==> src/rtl/trigger_readout_scheduler.sv <==
// Trigger readout scheduler: holdoff-window trigger accumulation, event numbering and a readout FIFO.
// Optional build macro DEADTIME_COUNTER_EN adds the saturating deadtime_o veto-cycle counter.
module trigger_readout_scheduler #(
    parameter int unsigned NUM_TRIGGERS   = 4,
    parameter int unsigned DEPTH_LOG2     = 2,
    parameter int unsigned HOLDOFF_CYCLES = 16,
    parameter int unsigned EVNUM_WIDTH    = 16
) (
    input  logic                    clk_i,
    input  logic                    rst_i,
    input  logic                    enable_i,
    input  logic                    event_flag_i,
    input  logic [NUM_TRIGGERS-1:0] trig_flag_i,
    output logic                    rd_valid_o,
    input  logic                    rd_ready_i,
    output logic [EVNUM_WIDTH-1:0]  rd_evnum_o,
    output logic [NUM_TRIGGERS-1:0] rd_trig_o,
    output logic                    veto_o,
    output logic [15:0]             dropped_o
`ifdef DEADTIME_COUNTER_EN
    ,
    output logic [31:0]             deadtime_o
`endif
);

    localparam int unsigned DEPTH   = 1 << DEPTH_LOG2;
    localparam int unsigned CNT_W   = DEPTH_LOG2 + 1;
    localparam int unsigned HCNT_W  = (HOLDOFF_CYCLES > 1) ? $clog2(HOLDOFF_CYCLES) : 1;
    localparam int unsigned ENTRY_W = EVNUM_WIDTH + NUM_TRIGGERS;

    typedef enum logic {
        ST_IDLE    = 1'b0,
        ST_HOLDOFF = 1'b1
    } state_e;

    state_e                  state_q, state_d;
    logic [HCNT_W-1:0]       hcnt_q, hcnt_d;
    logic [NUM_TRIGGERS-1:0] pattern_q, pattern_d;
    logic [EVNUM_WIDTH-1:0]  evnum_q;
    logic                    push_c;
    logic                    drop_c;
    logic [NUM_TRIGGERS-1:0] push_trig_c;
    logic [ENTRY_W-1:0]      push_data_c;

    logic [ENTRY_W-1:0]      mem_q [DEPTH];
    logic [DEPTH_LOG2-1:0]   wr_ptr_q, rd_ptr_q, rd_ptr_d;
    logic [CNT_W-1:0]        count_q, count_d;
    logic [CNT_W-1:0]        slots_c;
    logic                    full_c;
    logic                    pop_c;
    logic [ENTRY_W-1:0]      head_d;

    // The in-flight event holds a reserved slot so its push can never overflow.
    assign slots_c     = count_q + CNT_W'(state_q == ST_HOLDOFF);
    assign full_c      = (slots_c == CNT_W'(DEPTH));
    assign veto_o      = (state_q == ST_HOLDOFF) | full_c | ~enable_i;
    assign pop_c       = rd_valid_o & rd_ready_i;
    assign push_trig_c = pattern_q | trig_flag_i;
    assign push_data_c = {evnum_q, push_trig_c};

    // Event acceptance and holdoff sequencing.
    always_comb begin
        state_d   = state_q;
        hcnt_d    = hcnt_q;
        pattern_d = pattern_q;
        push_c    = 1'b0;
        drop_c    = 1'b0;
        case (state_q)
            ST_IDLE: begin
                if (event_flag_i && enable_i) begin
                    if (full_c) begin
                        drop_c = 1'b1;
                    end else begin
                        pattern_d = trig_flag_i;
                        hcnt_d    = HCNT_W'(HOLDOFF_CYCLES - 1);
                        state_d   = ST_HOLDOFF;
                    end
                end
            end
            ST_HOLDOFF: begin
                pattern_d = push_trig_c;
                drop_c    = event_flag_i;
                if (hcnt_q == '0) begin
                    push_c  = 1'b1;
                    state_d = ST_IDLE;
                end else begin
                    hcnt_d = hcnt_q - HCNT_W'(1);
                end
            end
        endcase
    end

    // Queue occupancy and next head, bypassing a push that lands straight at the head.
    always_comb begin
        count_d  = count_q;
        rd_ptr_d = rd_ptr_q;
        if (pop_c) begin
            rd_ptr_d = rd_ptr_q + DEPTH_LOG2'(1);
        end
        case ({push_c, pop_c})
            2'b10:   count_d = count_q + CNT_W'(1);
            2'b01:   count_d = count_q - CNT_W'(1);
            default: count_d = count_q;
        endcase
        head_d = mem_q[rd_ptr_d];
        if (push_c && (wr_ptr_q == rd_ptr_d)) begin
            head_d = push_data_c;
        end
    end

    always_ff @(posedge clk_i) begin
        if (rst_i) begin
            state_q    <= ST_IDLE;
            hcnt_q     <= '0;
            pattern_q  <= '0;
            evnum_q    <= '0;
            wr_ptr_q   <= '0;
            rd_ptr_q   <= '0;
            count_q    <= '0;
            rd_valid_o <= 1'b0;
            rd_evnum_o <= '0;
            rd_trig_o  <= '0;
            dropped_o  <= '0;
        end else begin
            state_q   <= state_d;
            hcnt_q    <= hcnt_d;
            pattern_q <= pattern_d;
            if (push_c) begin
                wr_ptr_q <= wr_ptr_q + DEPTH_LOG2'(1);
                evnum_q  <= evnum_q + EVNUM_WIDTH'(1);
            end
            rd_ptr_q                <= rd_ptr_d;
            count_q                 <= count_d;
            rd_valid_o              <= (count_d != '0);
            {rd_evnum_o, rd_trig_o} <= head_d;
            if (drop_c && (dropped_o != 16'hFFFF)) begin
                dropped_o <= dropped_o + 16'd1;
            end
        end
    end

    // Storage needs no reset; occupancy and pointers qualify its contents.
    always_ff @(posedge clk_i) begin
        if (push_c) begin
            mem_q[wr_ptr_q] <= push_data_c;
        end
    end

`ifdef DEADTIME_COUNTER_EN
    always_ff @(posedge clk_i) begin
        if (rst_i) begin
            deadtime_o <= '0;
        end else if (enable_i && veto_o && (deadtime_o != 32'hFFFF_FFFF)) begin
            deadtime_o <= deadtime_o + 32'd1;
        end
    end
`endif

endmodule
==> config.mk <==
export PLATFORM = ihp-sg13g2
export DESIGN_NAME = trigger_readout_scheduler
export DESIGN_NICKNAME = d
export VERILOG_FILES = /design/src/rtl/trigger_readout_scheduler.sv
export SDC_FILE = /design/constraint.sdc
export NUM_CORES = 1
export LEC_CHECK = 0
export ABC_AREA = 1
export BUFFER_PORTS_ARGS = -buffer_cell sg13g2_buf_2
export CORE_ASPECT_RATIO = 0.6
export CORE_MARGIN = 20
export CORE_UTILIZATION = 40
export DETAILED_ROUTE_END_ITERATION = 10
export PLACE_DENSITY = 0.68
export SYNTH_ARGS = -nofsm -noshare
export SYNTH_HDL_FRONTEND = slang
export SYNTH_SLANG_ARGS = --single-unit
==> constraint.sdc <==
create_clock -name clk_i -period 3.06 [get_ports clk_i]
set_clock_uncertainty 0.2 [all_clocks]
set_input_delay 0.153 -clock clk_i [delete_from_list [all_inputs] [get_ports clk_i]]
set_output_delay 0.153 -clock clk_i [all_outputs]
set_load 0.03 [all_outputs]
# Word level (Yosys, flattened, before mapping)
# Memories as Yosys holds them, arrays and structs flattened. A register that Yosys moved wholly into a read port is not among the register bits.
# Index checks and enable logic that the tools add are counted.
# totals
in_bits	9
mem_count	1
ram_bits	80
regBits	49
out_inout_bits	38
# op_classes
muxes	20
eq_ne	7
bitwise_logic	6
addsub	8
n_reduce_logical	6
# memory_table
memory	words	width	read_ports	rd_clocked_by_memory_dff	wr	line_no	rtl
mem_q	4	20	1	1	1	45	logic [ENTRY_W-1:0] mem_q [DEPTH];
# op_table
operator	count
$add 16x1->16 const B	2
$mux 4	5
$ne 16x16->1 const B	1
$pmux 4 s2	2
$mux 1	9
$ne 2x2->1 const B	3
$pmux 3 s2	1
$add 2x1->2 const B	2
$logic_not 4->1	1
$or 4x4->4	1
$pmux 1 s2	2
$sub 4x1->4 const B	1
$add 3x1->3	1
$add 3x1->3 const B	1
$eq 3x3->1 const B	1
$reduce_and 3->1	1
$reduce_bool 3->1	1
$sub 3x1->3 const B	1
$eq 2x1->1 const B	1
$eq 2x2->1 const B	1
$logic_and 1x1->1	2
$mux 2	1
$not 1->1	2
$or 1x1->1	2
2 further kinds	2

# Logic depth before layout (Yosys ltp)
# Gate-level depths: netlist of run 1.
# depth
depth_word	6
ltp_mapped	12

# Worst setup path after synthesis of run 1
# No wires, ideal clock.
# synth_path
kind	register -> register
startpoint	register dropped_o[0]
endpoint	register dropped_o[13]
path_stages_with_launch	13
path_buffers	2
period_less_slack_ps	1796
t_arrival_ps	1473
path_slack_ps	1264
setup_ps	123
cell_sequence	dfrbpq_1 -> nand2_2 -> nor3_2 -> nand4_1 -> nor3_2 -> nand4_1 -> nor3_2 -> nand3_1 -> buf_2 -> buf_4 -> nand2_1 -> nand2_1 -> a21oi_1
# synth_via
elab_chain_cells	2
word_cells_on_any_way	3
# synth_rtl
item	line_no	rtl
from (decl)	19	output logic [15:0] dropped_o
from (signal assigned)	137	dropped_o <= dropped_o + 16'd1;
parallel branches: the longest is 2 deep, another holds $add 16x1->16	n/a	
# Several ways; the timed one is not identified.
# A chain may end at the register's enable or synchronous reset.

# Worst setup path after layout of run 1
# layout_path
startpoint	register hcnt_q[0]
endpoint	register evnum_q[15]
# layout_via
elab_chain_cells	3
# layout_rtl
item	line_no	rtl
from (decl)	37	logic [HCNT_W-1:0] hcnt_q, hcnt_d;
from (signal assigned)	126	hcnt_q <= hcnt_d;
$logic_not 4->1	83	if (hcnt_q == '0) begin
$mux 1	83	
$mux 1	68	case (state_q)
to (signal assigned)	130	evnum_q <= evnum_q + EVNUM_WIDTH'(1);
to (decl)	39	logic [EVNUM_WIDTH-1:0] evnum_q;
# No other way between the ends.

==> results of run 1 <==
per-layer routing:
metal | up-vias | wire length, um
Metal5 | - | 0
Metal1 | 3117 | -
Metal3 | 45 | 12100
Metal2 | 2503 | 11000
Metal4 | 0 | 192
worst paths after layout:
kind / slack, ns / cells past startpoint / from / endpoint
max: 0.76 / 10 / hcnt_q[0] / evnum_q[15]
min: 0.04 / 5 / enable_i / dropped_o[13]
max reg2reg: 0.76 / 10 / hcnt_q[0] / evnum_q[15]
min reg2reg: 0.09 / 2 / mem_q[0][11] / mem_q[0][11]
through the flow:
| stage | hold WS, ns | cell area, sq um | instances | setup slack [ns] | util (%) |
|---|---|---|---|---|---|
| after floorplan | 0.0696 | 13600 | 944 | 1.26 | - |
| after global placement | 0.0798 | 14100 | 1002 | 0.906 | 46.8 |
| after detailed placement | 0.0840 | 14100 | 1002 | 0.795 | 46.8 |
| after CTS | 0.00537 | 15900 | 1074 | 0.768 | 52.6 |
| after global routing | 0.0271 | 15900 | 1074 | 0.522 | 52.6 |
| final | 0.0377 | 15900 | 1074 | 0.764 | 52.6 |
synthesized netlist by cell type, drive strengths merged:
master and count:
a21oi 74, nor2b 6, nand4 4, nor2 99, a221oi 1, inv 94
nand3b 1, nand2b 3, tiehi 1, o21ai 122, xnor2 7, nor3 54
dfrbpq 149, or3 2, and2 1, nand3 20, buf 49, a22oi 7
xor2 1, nand2 101
worst min-delay path, cell delays in order:
cell      delay (ns)
buf_2           0.07
nand3b_1        0.04
nand2_1         0.16
nand3_1         0.09
a21oi_1         0.05
layout make-up:
class	count	area share, %
Sequential cell	149	46.0
Multi-Input combinational cell	503	27.3
Clock inverter	11	0.377
Inverter	94	3.32
Clock buffer	49	9.48
Timing Repair Buffer	119	6.67
Tie cell	149	6.82
what timing repair did:
action                     4_1_cts  5_1_grt
hold endpoints to repair        34        0
hold buffers                    12        0
setup endpoints to repair        0        0
state kept, by name, indices dropped and copies added (netlist names):
signal      flops
evnum_q        16
state_q         1
count_q         3
mem_q          80
rd_trig_o       4
pattern_q       4
rd_evnum_o     16
dropped_o      16
wr_ptr_q        2
rd_ptr_q        2
hcnt_q          4
rd_valid_o      1
power by group through the flow:
stage	registers, uW	logic [uW]	clock network, uW
2_1_floorplan	3030	417	0
3_3_place_gp	2950	723	0
3_5_place_dp	2950	727	0
4_1_cts	2930	751	2260
5_1_grt	2940	833	2350
6_report	2930	753	2230
logic make-up after synthesis:
logic type	synth area share, %
AO/OA/AOI/OAI	14.9
AND/OR/NAND/NOR	18.8
other	0.0579
XOR/XNOR	0.926
buffers and inverters	7.12
flip-flops	58.2
==> out/qor.txt, run 1 <==
Max Root-Sink Buffers: 3
Pre-antenna DRT Iters: 4
Max-fanout violation count: 1
Post-Route WL: 23,300 um
Flop pwr share: 49.5%
Reg clk slew, reported paths: 0.02 ns
Vias in the first global route: 5,920
LEAKAGE: 0.973 uW
YS warnings: 1
Port Buffer Count: 46
Final Hold Viols: 0
Initial antenna violation count: 0
Final antenna-violating net count: 0
Synth cell types: 26
Min Tclk post-route: 2.30 ns
Metal2 GRT Util: 13.9%
Grt Metal4 use: 0%
Run status: finished, violations left
CP cell instances: nor2_1 -> nand4_1 -> nor3_2 -> nand4_1 -> nor3_2 -> nand3_1 -> nor3_2 -> nand2_2 -> nand2_1 -> nor2b_1
First-pass GRT wire length: 37,400 um
Total inserted antenna cells: 0
Root buf cell: buf_8
# resized after CTS: 0
Top Family by Delay on Critical Path: simple AND/OR/NAND/NOR gates
Required @ worst endpoint: 3.10 ns
Skew-Pair Late Insertion Delay: 0.36 ns
CTS tree: built
Top-area cell type share of the netlist area: 58.2%
Vias per cell: 5.27
Crit end category: flop
Pint: 4690 uW
N_taps: 0
Final setup TNS: 0 ns
Syn Area/Cell: 15.8 sq um
Fmax: 435 MHz
Row count: 35
Synth Register Bits: 149
Crit path kind: reg2reg
Mapped Cells: 796
Layout Area Growth over Synthesis: 26.6%
WP data arrival: 2.34 ns
Synth Cell Area: 12,500 sq um
Leading cell types in the layout, fill and taps excluded: 149 x dfrbpq_1, 149 x tiehi, 122 x o21ai_1, 101 x inv_1
Sequential cell area: 7300 sq um
Worst Path Max Fanout: 6
Worst-Margin Slew: 0.444 ns
Ranking of synthesized cells by area: dfrbpq_1 58%, o21ai_1 8.8%, nand2_1 5.7%
Net Sw Power: 1230 uW
Num ports: 47
Largest net degree at the start of global routing: 17
Clk pwr share: 37.7%
Cell mode on critical path: nor3_2
RSZ-0062 raised after global routing: no
Combinational fraction of design power: 12.7%
DIE AREA: 47,600 sq um
Relative slew slack: 82.3%
Maximum vdd drop: 5.12 mV
CP max-delay cell: nand4_1
Grt ovf: 0
Setup Buffers After CTS: 0
Cell taking the most area after synthesis: dfrbpq_1
Switch share: 20.7%
Detailed Route Iter0 Violations: 222
Fin. max-slew vios: 0
Die Ht: 177 um
Nets: 1,074
Startpoint Class: flop
Filler Cell Count: 1,732
HPWL after DPL: 17,500 um
Final Setup Violations: 0
CTS Buf Count: 49
Worst path bufs/invs: 0
Sequential area share after synthesis: 58.2%
GPL Wtd Cong: 0.480
Violated checks: max-fanout violations
GR Util Metal3: 12.7%
Multi-input gate area: 4340 sq um
CTS sink cnt: 149
Hold Crit Class: in2reg
Share of layout cells above drive strength 1: 10.1%
Wirelength per Cell: 21.7 um
Maximum capacitance violations: 0
Power Total: 5920 uW
Max incr delay on CP: 0.39 ns
Die Span X: 269 um
Drt drc: 0
Period utilization: 75.0%
Core Area: 30,200 sq um
H-tree Lvls: 5
Most Crowded Layer GR: Metal2
Tot GR Track Use: 6.63%
Pwr dens: 373 nW/um^2
Routed vias: 5,665
Initial Util: 41.6%
(Power assumes the default switching activity.)
==> inputs of run 2 (changes only) <==
- PLACE_DENSITY: 0.68 -> 0.71
- clock period: 3.06 -> 2.09 ns (I/O delays scaled with it)
==> run 2 against run 1 <==
Net effect:
- cell count rose by 1.7%
- clock power rose by 47%
- global-route usage is essentially flat
- worst setup slack lost 0.70 ns
- critical endpoint is now dropped_o[2]
- via count grew 2.6%
- register-to-register slack got worse by 0.70 ns
- routed wire length is 0.98% higher
- combinational power rose by 50%
- power rose by 47%
- sequential share of layout area is 0.62 points lower
- first-iteration DRC count increased by 9.5%
- sequential power rose by 46%
- the flow still finishes with violations (max-fanout violations)
==> out/qor.txt, run 2 (synthesized netlist as in run 1, its figures left out) <==
Run status: finished, violations left
Violated checks: max-fanout violations
Grt ovf: 0
DIE AREA: 47,600 sq um
First-pass GRT wire length: 37,700 um
Final Non-Filler Cells: 1,092
Biggest register: mem_q
Initial Util: 41.6%
Final Setup Violations: 0
Nets: 1,092
Commonest non-fill, non-tap cell in the layout: tiehi
H-tree Lvls: 5
LEAKAGE: 0.971 uW
Row count: 35
WP data arrival: 2.08 ns
GPL Wtd Cong: 0.481
Max FFs per register: 80
Worst-Margin Slew: 0.304 ns
Core Area: 30,200 sq um
Leading cell types in the layout, fill and taps excluded: 149 x tiehi, 147 x dfrbpq_1, 122 x o21ai_1, 100 x inv_1, 99 x nor2_1
CTS Buf Count: 49
Hold Crit Class: reg2reg
Layout Area Growth over Synthesis: 28.3%
Tot GR Track Use: 6.66%
Final setup margin: 0.0635 ns
Initial antenna violation count: 0
Final antenna-violating net count: 0
Fin. max-slew vios: 0
Top routing layer used: Metal4
Vias per cell: 5.32
HPWL after DPL: 17,400 um
Wirelength per Cell: 21.5 um
Fmax: 493 MHz
Wl on Metal2: 11,400 um
Net Sw Power: 1810 uW
Maximum capacitance violations: 0
Worst Hold Slack: 0.0913 ns
Switch share: 20.8%
Die Span X: 269 um
Sequential cell area: 7300 sq um
WHS Path Cells: 2
Crit end category: flop
Routed vias: 5,814
N_taps: 0
Root buf cell: buf_8
Metal4 wire len: 444 um
CTS sink cnt: 149
Reg clk slew, reported paths: 0.03 ns
R2R depth: 11
Required @ worst endpoint: 2.14 ns
Die Ht: 177 um
Pre-antenna DRT Iters: 4
Total inserted antenna cells: 0
Pint: 6900 uW
Num ports: 47
Skew-Pair Late Insertion Delay: 0.37 ns
Post-Route WL: 23,500 um
Drt drc: 0
Placed insts: 1,015
Maximum vdd drop: 7.10 mV
Filler Cell Count: 1,682
RSZ-0062 raised after global routing: yes
Vias in the first global route: 6,034
Worst slack, placed: 0.136 ns
Min Tclk post-route: 2.03 ns
Pwr dens: 541 nW/um^2
Period utilization: 97.0%
Multi-input gate area: 4350 sq um
Clk pwr share: 37.7%
Worst Path Max Fanout: 4
Combinational fraction of design power: 13.0%
Share of layout cells above drive strength 1: 11.8%
Detailed Route Iter0 Violations: 243
Crit path kind: reg2reg
CTS tree: built
Relative slew slack: 87.9%
Port Buffer Count: 46
Startpoint Class: flop
Max Root-Sink Buffers: 3
Max-fanout violation count: 1
Final Hold Viols: 0
Metal3 wire length: 11,700 um
Flop pwr share: 49.3%
Largest net degree at the start of global routing: 17
-- run 2: changes by cell type in the layout (fill, tap and decap cells not counted) --
cell and delta:
buf_4 +1, a21oi_1 -1, inv_1 -1, dfrbpq_2 +2, buf_1 +4, buf_8 +3, nand2_2 +2, a21oi_2 +1
inv_2 +1, nand2_1 -2, buf_2 +10, dfrbpq_1 -2
-- run 2: critical path, cell delays in order (launching register included) --
cell      delay [ns]
dfrbpq_2        0.20
nand2_2         0.08
nor3_2          0.14
nand4_1         0.22
nor3_2          0.15
nand4_1         0.24
nor3_2          0.16
nand3_1         0.19
nand2_1         0.15
inv_2           0.07
nor2_1          0.08
nor2_1          0.05
-- run 2: metal layers --
layer	vias up	global-route usage [%]
Metal5	-	0
Metal4	0	0.0555
Metal3	91	12.2
Metal2	2565	14.7
Metal1	3158	-
-- run 2: metrics by stage --
step | utilization, % | area, sq um | total power (uW) | setup TNS (ns)
final | 53.3 | 16100 | 8700 | 0
after global routing | 53.3 | 16100 | 9020 | -0.305
after CTS | 53.1 | 16000 | 8740 | 0
after detailed placement | 47.3 | 14300 | 5420 | 0
after global placement | 47.3 | 14300 | 5400 | 0
after floorplan | - | 13600 | 5040 | 0
-- run 2: what timing repair did --
item                       in CTS  in global routing
setup buffers                   0                  5
hold endpoints to repair       41                  0
hold buffers                   12                  0
setup endpoints to repair       0                 26
gates resized for setup         0                 13
-- run 2: area by class of cell --
type,instances,area share (%)
Clock buffer,49,9.35
Clock inverter,11,0.372
Tie cell,149,6.72
Multi-Input combinational cell,503,27.0
Sequential cell,149,45.4
Inverter,94,3.28
Timing Repair Buffer,137,7.85
-- run 2: final timing paths --
path,slack (ns),end,startpoint
max,0.06,dropped_o[2],dropped_o[1]
min reg2reg,0.09,mem_q[0][10],mem_q[0][10]
min,0.09,mem_q[0][10],mem_q[0][10]
max reg2reg,0.06,dropped_o[2],dropped_o[1]
-- run 2: power groups by stage --
stage / registers (uW) / logic [uW] / clock network, uW
2_1_floorplan: 4430 / 610 / 0
3_3_place_gp: 4320 / 1090 / 0
3_5_place_dp: 4320 / 1100 / 0
4_1_cts: 4290 / 1130 / 3310
5_1_grt: 4310 / 1270 / 3450
6_report: 4290 / 1130 / 3280
==> inputs of run 3 (changes only) <==
- PLACE_DENSITY: 0.71 -> 0.68
- clock period: 2.09 -> 2.12 ns (I/O delays scaled with it)
==> run 3 against run 2 <==
Net effect:
- the flow still finishes with violations (max-fanout violations)
- worst hold slack worse by 0.016 ns
- design area down 0.30%
- non-clock buffer count rose by 1
- clock power decreased by 1%
==> out/qor.txt, run 3 (synthesized netlist as in run 1, its figures left out) <==
Pwr dens: 535 nW/um^2
N_taps: 0
Worst Setup SP: hcnt_q[0]
Crit end category: flop
Worst setup path end: evnum_q[15]
CTS tree: built
Placed insts: 1,015
H-tree Lvls: 5
Final setup margin: 0.121 ns
Row count: 35
Combinational fraction of design power: 13.0%
Post-Route WL: 24,100 um
Max-fanout violation count: 1
Nets: 1,093
Pint: 6780 uW
Violated checks: max-fanout violations
Total inserted antenna cells: 0
Filler Cell Count: 1,707
Fin. max-slew vios: 0
WP data arrival: 2.04 ns
Worst Hold Slack: 0.0754 ns
Flop pwr share: 49.3%
Vias per cell: 5.34
LEAKAGE: 0.968 uW
DIE AREA: 47,600 sq um
First-pass GRT wire length: 38,100 um
Net Sw Power: 1800 uW
Worst slack, placed: 0.0910 ns
Max Root-Sink Buffers: 3
Multi-input gate area: 4340 sq um
Port Buffer Count: 46
Layout Area Growth over Synthesis: 27.9%
Root buf cell: buf_8
R2R depth: 12
Die Ht: 177 um
Min Tclk post-route: 2.00 ns
Tot GR Track Use: 6.79%
Crit path kind: reg2reg
Maximum capacitance violations: 0
Final Hold Viols: 0
Power Total: 8590 uW
GPL Wtd Cong: 0.487
Metal4 wire len: 176 um
Final Setup Violations: 0
Vias in the first global route: 6,097
Worst Path Max Fanout: 5
Sequential cell area: 7300 sq um
Wl on Metal2: 11,600 um
Reg clk slew, reported paths: 0.03 ns
Num ports: 47
Die Span X: 269 um
Relative slew slack: 90.3%
Initial antenna violation count: 0
Hold Crit Class: in2reg
Detailed Route Iter0 Violations: 283
Pre-antenna DRT Iters: 4
Worst-Margin Slew: 0.244 ns
Flop-to-flop setup slack: 0.12 ns
Largest net degree at the start of global routing: 17
Startpoint Class: flop
Drt drc: 0
Origin of the critical flop-to-flop path: hcnt_q[0]
Biggest register: mem_q
CTS Buf Count: 49
Metal3 wire length: 12,400 um
Period utilization: 94.3%
HPWL after DPL: 17,800 um
Clk pwr share: 37.8%
Final Non-Filler Cells: 1,093
Maximum vdd drop: 7.78 mV
Skew-Pair Late Insertion Delay: 0.37 ns
Fmax: 500 MHz
Routed vias: 5,832
Max FFs per register: 80
Initial Util: 41.6%
Final antenna-violating net count: 0
Leading cell types in the layout, fill and taps excluded: 149 x dfrbpq_1, 149 x tiehi, 122 x o21ai_1, 101 x inv_1, 99 x nand2_1
Core Area: 30,200 sq um
Wirelength per Cell: 22.1 um
Top routing layer used: Metal4
Share of layout cells above drive strength 1: 11.3%
R2R Path End: evnum_q[15]
CTS sink cnt: 149
Run status: finished, violations left
Required @ worst endpoint: 2.16 ns
Switch share: 21.0%
Grt ovf: 0
-- run 3: cell count changes in the layout (fill, tap and decap cells not counted), sizes merged --
cell	delta
dlygate4sd3	-2
buf	+3
-- run 3: worst min-delay path by stage --
stage,cells past startpoint,from,endpoint,slack [ns]
after global placement,2,mem_q[0][3],mem_q[0][3],0.08
after floorplan,2,trig_flag_i[0],pattern_q[0],0.03
final,6,rd_ready_i,count_q[2],0.08
after global routing,3,rst_i,hcnt_q[0],0.09
after CTS,7,rd_ready_i,count_q[1],0.06
after detailed placement,2,mem_q[0][6],mem_q[0][6],0.08
-- run 3: what timing repair did --
action                     in CTS  in global routing
setup buffers                   0                  8
resized for setup               0                  4
hold endpoints to repair       41                  0
hold buffers                   10                  0
setup endpoints to repair       0                 65
-- run 3: cell type report --
class / count / share of cell area (%)
clock buffers: 49 / 9.38
clock inverters: 11 / 0.373
inverters: 94 / 3.28
multi-input cells: 503 / 27.1
flip-flops and latches: 149 / 45.5
tie cells: 149 / 6.74
repair buffers: 138 / 7.66
-- run 3: per-layer routing --
layer   vias up  GRT usage [%]
Metal5        -              0
Metal4        0              0
Metal3       45           12.7
Metal2     2633           14.6
Metal1     3154              -
-- run 3: power by group through the flow --
| stage | sequential, uW | clock [uW] | combinational [uW] |
|---|---|---|---|
| floorplan | 4370 | 0 | 601 |
| global placement | 4260 | 0 | 1070 |
| detailed placement | 4260 | 0 | 1080 |
| CTS | 4230 | 3270 | 1110 |
| global route | 4240 | 3400 | 1240 |
| finish | 4230 | 3240 | 1120 |
-- run 3: worst max-delay path: stages (launching register included) --
cell and delay [ns]:
dfrbpq_1 0.20, nor2_1 0.11, nand4_1 0.17, buf_4 0.13, buf_2 0.08, nor3_2 0.09
nand4_1 0.16, nor3_2 0.12, nand3_1 0.17, nor3_2 0.22, nand2_2 0.09, nand2_1 0.05
nor2b_1 0.09
-- run 3: through the flow --
| stage | utilization [%] | instance area [sq um] | TNS, ns |
|---|---|---|---|
| 2_1_floorplan | - | 13600 | 0 |
| 3_3_place_gp | 47.2 | 14200 | 0 |
| 3_5_place_dp | 47.2 | 14200 | 0 |
| 4_1_cts | 52.9 | 16000 | 0 |
| 5_1_grt | 53.2 | 16000 | -0.259 |
| 6_report | 53.2 | 16000 | 0 |
